[src/rtl/shift_unit.sv]
`default_nettype none
// ============================================================================
// Module   : shift_unit
// Purpose  : Multicycle 64-bit shifter for SLL/SRL/SRA and the W-variants.
//            It moves up to STEP bits per cycle under a start/done handshake.
//            The registered result is held until the next completion.
// Revision : 1.0  initial release
// ============================================================================
module shift_unit #(
    parameter int STEP = 1
) (
    input  logic        clk,
    input  logic        reset,
    input  logic        start,
    input  logic [1:0]  op,
    input  logic        word,
    input  logic [5:0]  shamt,
    input  logic [63:0] data_in,
    output logic [63:0] out_shift,
    output logic        busy,
    output logic        done
);

    localparam logic [5:0] c_step   = 6'(STEP);
    localparam logic [1:0] c_op_sll = 2'b00;
    localparam logic [1:0] c_op_srl = 2'b01;
    localparam logic [1:0] c_op_sra = 2'b10;

    typedef enum logic [1:0] {
        S_IDLE  = 2'd0,
        S_SHIFT = 2'd1,
        S_DONE  = 2'd2
    } state_t;

    state_t      r_state;
    state_t      w_state_nxt;
    logic [63:0] r_work;
    logic [63:0] w_work_nxt;
    logic [5:0]  r_cnt;
    logic [5:0]  w_cnt_nxt;
    logic [1:0]  r_op;
    logic [1:0]  w_op_nxt;
    logic        r_word;
    logic        w_word_nxt;
    logic [5:0]  w_n;
    logic [5:0]  w_k;
    logic [63:0] w_load;
    logic [63:0] w_stepped;
    logic [63:0] w_result;
    logic        w_finish;

    // Operand preparation at load: effective amount and pre-extended word operand
    always_comb begin
        w_n    = word ? {1'b0, shamt[4:0]} : shamt;
        w_load = data_in;
        if (word && (op == c_op_srl)) begin
            w_load = {32'b0, data_in[31:0]};
        end else if (word && (op == c_op_sra)) begin
            w_load = {{32{data_in[31]}}, data_in[31:0]};
        end
    end

    // One iteration of the shift: at most STEP bits, never past the remaining count
    always_comb begin
        w_k = (r_cnt < c_step) ? r_cnt : c_step;
        case (r_op)
            c_op_sll: w_stepped = r_work << w_k;
            c_op_srl: w_stepped = r_work >> w_k;
            c_op_sra: w_stepped = $signed(r_work) >>> w_k;
            default:  w_stepped = r_work;
        endcase
    end

    // Next-state logic for the control FSM and the working datapath
    always_comb begin
        w_state_nxt = r_state;
        w_work_nxt  = r_work;
        w_cnt_nxt   = r_cnt;
        w_op_nxt    = r_op;
        w_word_nxt  = r_word;
        case (r_state)
            S_IDLE: begin
                if (start) begin
                    w_work_nxt  = w_load;
                    w_cnt_nxt   = (op == 2'b11) ? 6'd0 : w_n;
                    w_op_nxt    = op;
                    w_word_nxt  = word;
                    w_state_nxt = (w_cnt_nxt == 6'd0) ? S_DONE : S_SHIFT;
                end
            end
            S_SHIFT: begin
                w_work_nxt = w_stepped;
                w_cnt_nxt  = r_cnt - w_k;
                if (w_cnt_nxt == 6'd0) begin
                    w_state_nxt = S_DONE;
                end
            end
            S_DONE:  w_state_nxt = S_IDLE;
            default: w_state_nxt = S_IDLE;
        endcase
    end

    // Result formatting on the edge that enters DONE (W-results sign-extend bit 31)
    always_comb begin
        w_finish = (w_state_nxt == S_DONE) && (r_state != S_DONE);
        w_result = w_word_nxt ? {{32{w_work_nxt[31]}}, w_work_nxt[31:0]} : w_work_nxt;
    end

    // State, working register and result register; reset discards any partial work
    always_ff @(posedge clk or posedge reset) begin
        if (reset) begin
            r_state   <= S_IDLE;
            r_work    <= 64'd0;
            r_cnt     <= 6'd0;
            r_op      <= 2'b00;
            r_word    <= 1'b0;
            out_shift <= 64'd0;
        end else begin
            r_state <= w_state_nxt;
            r_work  <= w_work_nxt;
            r_cnt   <= w_cnt_nxt;
            r_op    <= w_op_nxt;
            r_word  <= w_word_nxt;
            if (w_finish) begin
                out_shift <= w_result;
            end
        end
    end

    assign done = (r_state == S_DONE);
    assign busy = (r_state != S_IDLE);

endmodule
`default_nettype wire
[config.mk]
export PLATFORM = asap7
export DESIGN_NAME = shift_unit
export DESIGN_NICKNAME = d
export VERILOG_FILES = /design/src/rtl/shift_unit.sv
export SDC_FILE = /design/constraint.sdc
export NUM_CORES = 1
export LEC_CHECK = 0
export BUFFER_PORTS_ARGS = -buffer_cell BUFx3_ASAP7_75t_R
export CORE_MARGIN = 1
export CORE_UTILIZATION = 40
export CORNER = TC
export CTS_CLUSTER_DIAMETER = 15
export DETAILED_ROUTE_END_ITERATION = 10
export GPL_ROUTABILITY_DRIVEN = 0
export SLEW_MARGIN = 20
export SYNTH_ARGS = -nofsm -noshare
export SYNTH_HDL_FRONTEND = slang
export SYNTH_SLANG_ARGS = --single-unit
[constraint.sdc]
# times in ps, capacitances in fF
create_clock -name clk -period 410 [get_ports clk]
set_input_delay 20.5 -clock clk [delete_from_list [all_inputs] [get_ports clk]]
set_output_delay 20.5 -clock clk [all_outputs]
set_load 1 [all_outputs]
==> results of run 1 <==
-- cell families (layout without fill, tap and decap cells) --
family | count (synthesis) | in the layout | share of synthesized area [%]
DFF | 139 | 139 | 43.73
buffers and inverters | 213 | 504 | 10.53
and+or+nand+nor | 190 | 190 | 15.00
AOI/OAI and AO/OA | 303 | 303 | 30.57
xor gates and xnor gates | 1 | 1 | 0.1331
other | 1 | 139 | 0.03630
-- stage by stage --
step                total power [uW]  worst slack (ps)  instances  hold slack [ps]
CTS                             2969             21.21       1389          0.02359
detailed placement              2491             26.86       1199            48.10
global route                    3076             2.699       1402           0.4096
floorplan                       2236             13.89        985            28.33
finish                          2971             9.085       1402          -0.1344
global placement                2487             31.23       1199            48.41
-- area by class of cell --
| class | count | share of cell area [%] |
|---|---|---|
| sequential | 139 | 33.69 |
| clock buffer | 21 | 2.573 |
| tap | 126 | 2.349 |
| clock inverter | 10 | 0.8950 |
| inverter | 132 | 3.767 |
| tie | 139 | 3.888 |
| multi-input combinational | 494 | 35.21 |
| timing repair buffer | 341 | 17.62 |
-- metal layers --
metal	GRT usage [%]	wire length (um)
M2	25.29	1230
M6	0	0
M4	2.831	330
M5	2.073	94
M3	19.12	1460
M7	0	0
-- worst paths after layout --
check,startpoint,depth (start not counted),endpoint,slack [ps]
hold / removal,reset,4,out_shift[12],-0.1
min in group clk,shamt[3],6,r_cnt[3],3
hold reg to reg,out_shift[9],1,out_shift[9],58
setup / recovery,r_state[0],5,out_shift[60],9
max in group asynchronous,reset,5,r_work[1],255
setup reg to reg,r_state[0],5,out_shift[60],9
-- report_power, final --
group	internal, uW	total (uW)	switching [uW]
registers	715	906	191
logic	874	1670	798
clock network	215	392	177
-- repair_timing --
action	4_1_cts	5_1_grt
endpoints found under the hold margin	180	13
gates resized for setup	0	0
hold buffers	159	13
setup endpoints to repair	0	0
-- worst register-to-register path: cells and delay by family (launching register included) --
| family | cells | stage delay (ps) |
|---|---|---|
| buffers and inverters | 1 | 22 |
| and+or+nand+nor | 2 | 146 |
| DFF | 1 | 88 |
| AOI/OAI and AO/OA | 2 | 133 |
-- flip-flops by register name, summed over array words and instances (netlist names) --
register	cells
r_work	64
r_cnt	6
r_word	1
out_shift	64
r_op	2
r_state	2
-- cell usage in the layout, fill, tap and decap left out, types with 3 or more instances in the layout --
cell type | netlist | layout
NAND2x1 | 64 | 64
INVx5 | 0 | 3
NOR2x1 | 14 | 14
OAI22x1 | 45 | 45
OA21x2 | 37 | 37
AOI22x1 | 4 | 4
BUFx6f | 9 | 4
INVx4 | 1 | 5
OA211x2 | 50 | 50
AND3x1 | 17 | 17
AOI21x1 | 29 | 29
AO221x1 | 25 | 25
TIEHIx1 | 1 | 139
AND3x2 | 3 | 3
BUFx10 | 0 | 18
AND4x1 | 4 | 4
OR2x2 | 14 | 14
AND2x2 | 32 | 32
BUFx3 | 10 | 165
AOI221x1 | 5 | 5
OAI21x1 | 9 | 9
DFFASRHQNx1 | 139 | 139
INVx1 | 130 | 129
AO21x1 | 69 | 69
OR2x6 | 9 | 9
AO22x1 | 5 | 5
BUFx2 | 59 | 173
OR3x1 | 24 | 24
AO222x2 | 22 | 22
==> metrics, run 1 <==
status complete, but fails checks; failing checks negative hold slack; Critical Path AT 476 ps; # setup viols final 0; share of the core filled with cells 53.20%; largest net degree at the start of global routing 81; vias 10090; max_cap viols 0; Async SR Flop Fraction 100.0%; io pins 142; Placement Cell Area 138.4 um^2; Ys Warns 1; Initial Util 40.99%; post-route clock period utilization 97.78%; clock insertion delay at the later pin of the skew report 86 ps; Post-DP HPWL 2095 um; Peak VDD IR 5.173 mV; Reg clk slew, reported paths 17 ps; DIE AREA 374.6 um^2; slowest CP cell DFFASRHQNx1; Post-Route WL 3115 um; WP data required 485 ps; synth cell count leaders DFFASRHQNx1 (139), INVx1 (130), AO21x1 (69), NAND2x1 (64), BUFx2 (59); area share of the largest cell type after synthesis 43.73%; leading post-synthesis cells by cell area DFFASRHQNx1 (44%), OAI22x1 (5.4%), AO21x1 (5.0%); Pleak 0.1093 uW; unrepaired setup endpoints after global routing no; main flop type after synthesis DFFASRHQNx1; Placeable Area 293.9 um^2; Overall Global Routing Usage 10.04%; synthesized area per cell 0.1423 um^2; flops & latches, synth 139; Die Y 19.36 um; crit path max fanout 32; DR pass1 iterations 4; GR Overflow Total 0; Design Area, Final 156.4 um^2; Power Density 19000 mW/mm^2; Slew Viols, Final 0; Rows 63; Post-Syn Area 120.5 um^2; most frequent cell after synthesis DFFASRHQNx1; synth-to-layout area growth 29.79%; crit-path cells NAND3x1 -> OA21x2 -> INVx1 -> OR4x2 -> OA211x2; clock root buffer master BUFx4; Sink Count 139; critical path class flop to flop; share of post-route cells with drive strength above 1 43.10%; vias per std cell 7.198; Critical Path End Type flop; IO Port Bufs 141; wire length of the first global-routing pass 4725 um; Max-slew headroom 25.88%; CTS tree built; Hold WC Path Type input pin to asynchronous set/reset pin; Final Hold Viols 1; Max Clock Freq 2.494 GHz; Synth area leader DFFASRHQNx1; # diodes 0; CTS Buffer Depth 2; Post-CTS Setup Bufs 0; initial drt markers 291; CP delay by family, top simple AND/OR/NAND/NOR gates; actual slew at the worst max-slew pin 237.2 ps; fillers 1594; Setup crit start kind flop; sequential share of the synthesized area 43.73%; Largest stage delay, worst path 88 ps; minimum clock period 400.9 ps; Wirelength per Cell 2.222 um; Synth Instances 847; Min Hold Slack -0.1344 ps; vias in the first global route 9054; Total Neg Setup Slack 0 ps; Die Width 19.36 um; Multi-input gate area 55.07 um^2; Final nets 1340; Remaining DRCs 0; CTS H-tree depth 4; TritonCTS buffer count 17; Sequential Area 52.69 um^2; CP Buf/Inv Count 1; Cell variety after synth 39; clock skew 7.686 ps; final antenna-violating net count 0
(Power assumes the default switching activity.)
==> run 2, diff against run 1 <==
- PLACE_DENSITY: not set -> 0.67
- SLEW_MARGIN: 20 -> not set
==> metrics, run 2 (synthesized netlist as in run 1, its figures left out) <==
Critical Path AT 464 ps; Reg clk slew, reported paths 16 ps; final antenna-violating net count 0; # diodes 0; Slew Viols, Final 0; Initial Util 40.99%; synth-to-layout area growth 30.14%; Logic pwr share 56.7%; TritonCTS buffer count 17; Clock power frac 12.8%; CTS tree built; Peak VDD IR 5.899 mV; unrepaired setup endpoints after global routing no; wire length of the first global-routing pass 4672 um; vias in the first global route 9009; Final Power 2967 uW; Remaining DRCs 0; CTS Buffer Depth 2; Seq pwr share 30.5%; crit path from r_op[0]; actual slew at the worst max-slew pin 188.8 ps; DP Cell Count 1199; Post-Route WL 3077 um; DR pass1 iterations 4; Total Neg Setup Slack 0 ps; Power Density 18920 mW/mm^2; CTS H-tree depth 4; Max-slew headroom 41.01%; Placeable Area 293.9 um^2; Overall Global Routing Usage 9.948%; max_cap viols 0; io pins 142; Final nets 1349; fillers 1540; DIE AREA 374.6 um^2; critical path class flop to flop; Setup crit start kind flop; Sw Ratio 39.23%; Power Internal 1803 uW; final setup margin 22.48 ps; Die Width 19.36 um; Post-DP HPWL 2067 um; Pleak 0.1101 uW; clock skew 6.006 ps; Die Y 19.36 um; # setup viols final 0; Sw Pwr 1164 uW; minimum clock period 387.5 ps; crit path max fanout 61; IO Port Bufs 141; Rows 63; clock root buffer master BUFx4; Post-Layout Cell Count 1412; post-route clock period utilization 94.52%; share of post-route cells with drive strength above 1 43.62%; vias 10110; Sink Count 139; Final Hold Viols 0; clock insertion delay at the later pin of the skew report 86 ps; commonest non-fill, non-tap cells in the layout BUFx2 (183), BUFx3 (163), DFFASRHQNx1 (139), TIEHIx1 (139), INVx1 (129); Wirelength per Cell 2.179 um; largest net degree at the start of global routing 62; biggest regs out_shift: 64 flops, r_work: 64 flops, r_cnt: 6 flops; Max Clock Freq 2.581 GHz; Critical Path End Type flop; initial drt markers 264; pre-CTS setup slack 12.05 ps; WP data required 487 ps; reg2reg start r_op[0]; Hold Startpoint data_in[63]; vias per std cell 7.160; most common cell after layout, fill and taps aside BUFx2; Hold WC Path Type input pin to flop; status finished, final reports clean; GR Overflow Total 0
[run 2: cell types whose count changed in the layout (fill, tap and decap cells not counted), moves of 2 or more]
cell	before	now
CKINVDCx5p33	2	0
BUFx3	165	163
BUFx6f	4	6
BUFx2	173	183
INVx3	2	5
[run 2: path summary, 6_finish.rpt]
path                                       to  cells past startpoint  slack (ps)
worst max-delay path            out_shift[48]                      7          22
worst min-delay path               r_work[63]                      4           5
worst max register to register  out_shift[48]                      7          22
worst min register to register   out_shift[9]                      1          58
max in group asynchronous          r_work[35]                      6         275
min in group asynchronous        out_shift[3]                      5          14
[run 2: worst max-delay path, stage by stage (launching register included)]
cell,delay [ps]
DFFASRHQNx1,72
BUFx6f,46
AND2x2,33
AO21x1,15
AO22x1,25
AOI221x1,35
OR4x2,79
OA211x2,54
[run 2: cell type report]
cell class	instances	area, um^2	share of cell area [%]
multi-input combinational	495	55.32	35.28
sequential	139	52.69	33.60
timing repair buffer	349	28.26	18.02
tie	139	6.080	3.877
inverter	132	5.890	3.756
clock buffer	23	4.141	2.641
tap	126	3.674	2.343
clock inverter	9	0.7582	0.4835
[run 2: routing by layer]
layer	track usage, %	wire [um]	vias up
M7	0	0	-
M6	0	0	0
M5	2.527	102	0
M4	2.906	357	105
M3	19.37	1469	754
M2	24.03	1148	5599
M1	-	-	3652
[run 2: per-stage QoR]
| stage | utilization, % | hold WS, ps | instance area, um^2 |
|---|---|---|---|
| floorplan | - | 28.33 | 126.5 |
| global placement | 47.13 | 46.90 | 138.5 |
| detailed placement | 47.13 | 46.92 | 138.5 |
| CTS | 53.07 | 0.09739 | 156.0 |
| global route | 53.35 | 0.9711 | 156.8 |
| finish | 53.35 | 5.030 | 156.8 |
[run 2: power by group through the flow]
stage,clock network (uW),registers [uW],logic [uW]
3_3_place_gp,0,909,1570
6_report,379,905,1680
5_1_grt,394,918,1760
4_1_cts,382,902,1670
2_1_floorplan,0,879,1360
3_5_place_dp,0,909,1580
[run 2: repair_timing]
item,4_1_cts,5_1_grt
endpoints found under the setup margin,0,32
hold buffers,172,8
setup buffers,0,0
resized for setup,0,2
hold endpoints to repair,158,10
==> run 3, diff against run 2 <==
- CORE_UTILIZATION: 40 -> 58
- PLACE_DENSITY: 0.67 -> 0.88
- TNS_END_PERCENT: not set -> 100
==> metrics, run 3 (synthesized netlist as in run 1, its figures left out) <==
Placement Cell Area 137.2 um^2; Critical Path End Type flop; M2 usage 31.52%; Wirelength per Cell 2.244 um; DP Cell Count 1170; clock skew 5.807 ps; unrepaired setup endpoints after global routing no; clock insertion delay at the later pin of the skew report 85 ps; Total Neg Setup Slack 0 ps; largest net degree at the start of global routing 73; CTS Buffer Depth 2; Die Y 16.41 um; # setup viols final 0; Design Area, Final 153.2 um^2; commonest non-fill, non-tap cells in the layout BUFx2 (155), BUFx3 (155), DFFASRHQNx1 (139), TIEHIx1 (139), INVx1 (129); critical path class flop to flop; global route hottest layer M2; Initial Util 58.62%; crit path max fanout 61; Post-CTS Setup Bufs 0; DIE AREA 269.4 um^2; Max-slew headroom 36.01%; Remaining DRCs 0; Critical Path AT 463 ps; Power Density 19160 mW/mm^2; status finished, final reports clean; CTS H-tree depth 4; CTS tree built; Setup crit start kind flop; max_cap viols 0; DR pass1 iterations 6; Slew Viols, Final 0; TritonCTS buffer count 17; vias per std cell 7.523; reg2reg setup slack 22 ps; Pleak 0.1069 uW; WP data required 485 ps; Post-Route WL 3041 um; Max Clock Freq 2.579 GHz; Sink Count 139; initial drt markers 359; cts hold-fix bufs 147; Die Width 16.41 um; share of post-route cells with drive strength above 1 41.87%; synth-to-layout area growth 27.18%; post-route clock period utilization 94.55%; vias 10190; Post-DP HPWL 1925 um; wire length of the first global-routing pass 4719 um; Overall Global Routing Usage 13.73%; Placeable Area 205.5 um^2; Final nets 1314; io pins 142; Rows 53; Peak VDD IR 6.154 mV; global-route M4 utilization 3.278%; clock root buffer master BUFx4; Hold WC Path Type input pin to flop; # diodes 0; actual slew at the worst max-slew pin 204.8 ps; minimum clock period 387.7 ps; Post-Layout Cell Count 1355; IO Port Bufs 141; GR Overflow Total 0; M3 Use GR 28.57%; Final Hold Viols 0; final antenna-violating net count 0; Resized cells post-CTS 0; vias in the first global route 9282; biggest regs out_shift: 64 flops, r_work: 64 flops, r_cnt: 6 flops; Reg clk slew, reported paths 16 ps
-- run 3: layer usage --
metal  wire length (um)  share of wire [%]  up-vias
M7                    0                  0        -
M6                    0                  0        0
M5                  117                3.8        0
M4                  458                 15      125
M3                 1543                 51     1027
M2                  921                 30     5464
M1                    -                  -     3578
-- run 3: critical path, stage by stage (launching register included) --
cell and delay (ps):
DFFASRHQNx1 72, BUFx10 46, AND2x2 29, AO21x1 15
AO22x1 24, AOI221x1 25, OR4x2 90, OA211x2 66
-- run 3: cell type report --
class | instances | area [um^2]
fill | 853 | 52.31
tap | 106 | 3.091
sequential | 139 | 52.69
clock inverter | 12 | 1.137
inverter | 132 | 5.890
tie | 139 | 6.080
timing repair buffer | 315 | 25.70
multi-input combinational | 494 | 55.07
clock buffer | 18 | 3.572
-- run 3: path summary, 6_finish.rpt --
| path | start | endpoint | cells after the start |
|---|---|---|---|
| max | r_op[0] | out_shift[44] | 7 |
| max reg2reg | r_op[0] | out_shift[44] | 7 |
| max in group asynchronous | reset | r_state[0] | 6 |
| min reg2reg | out_shift[2] | out_shift[2] | 1 |
| min in group asynchronous | reset | out_shift[17] | 5 |
| min | data_in[45] | r_work[45] | 5 |
-- run 3: power breakdown --
part / switching, uW / total, uW / internal [uW]
clock network: 176 / 372 / 196
registers: 198 / 914 / 715
logic: 801 / 1650 / 849
total: 1170 / 2940 / 1760
-- run 3: per-stage QoR --
step	total power [uW]	hold slack (ps)	setup slack [ps]	utilization (%)
floorplan	2236	28.33	13.89	-
global placement	2444	49.06	34.60	66.76
detailed placement	2463	50.40	33.15	66.76
CTS	2901	0.05979	28.87	74.27
global route	3018	-0.5409	14.92	74.55
finish	2936	1.297	22.33	74.55
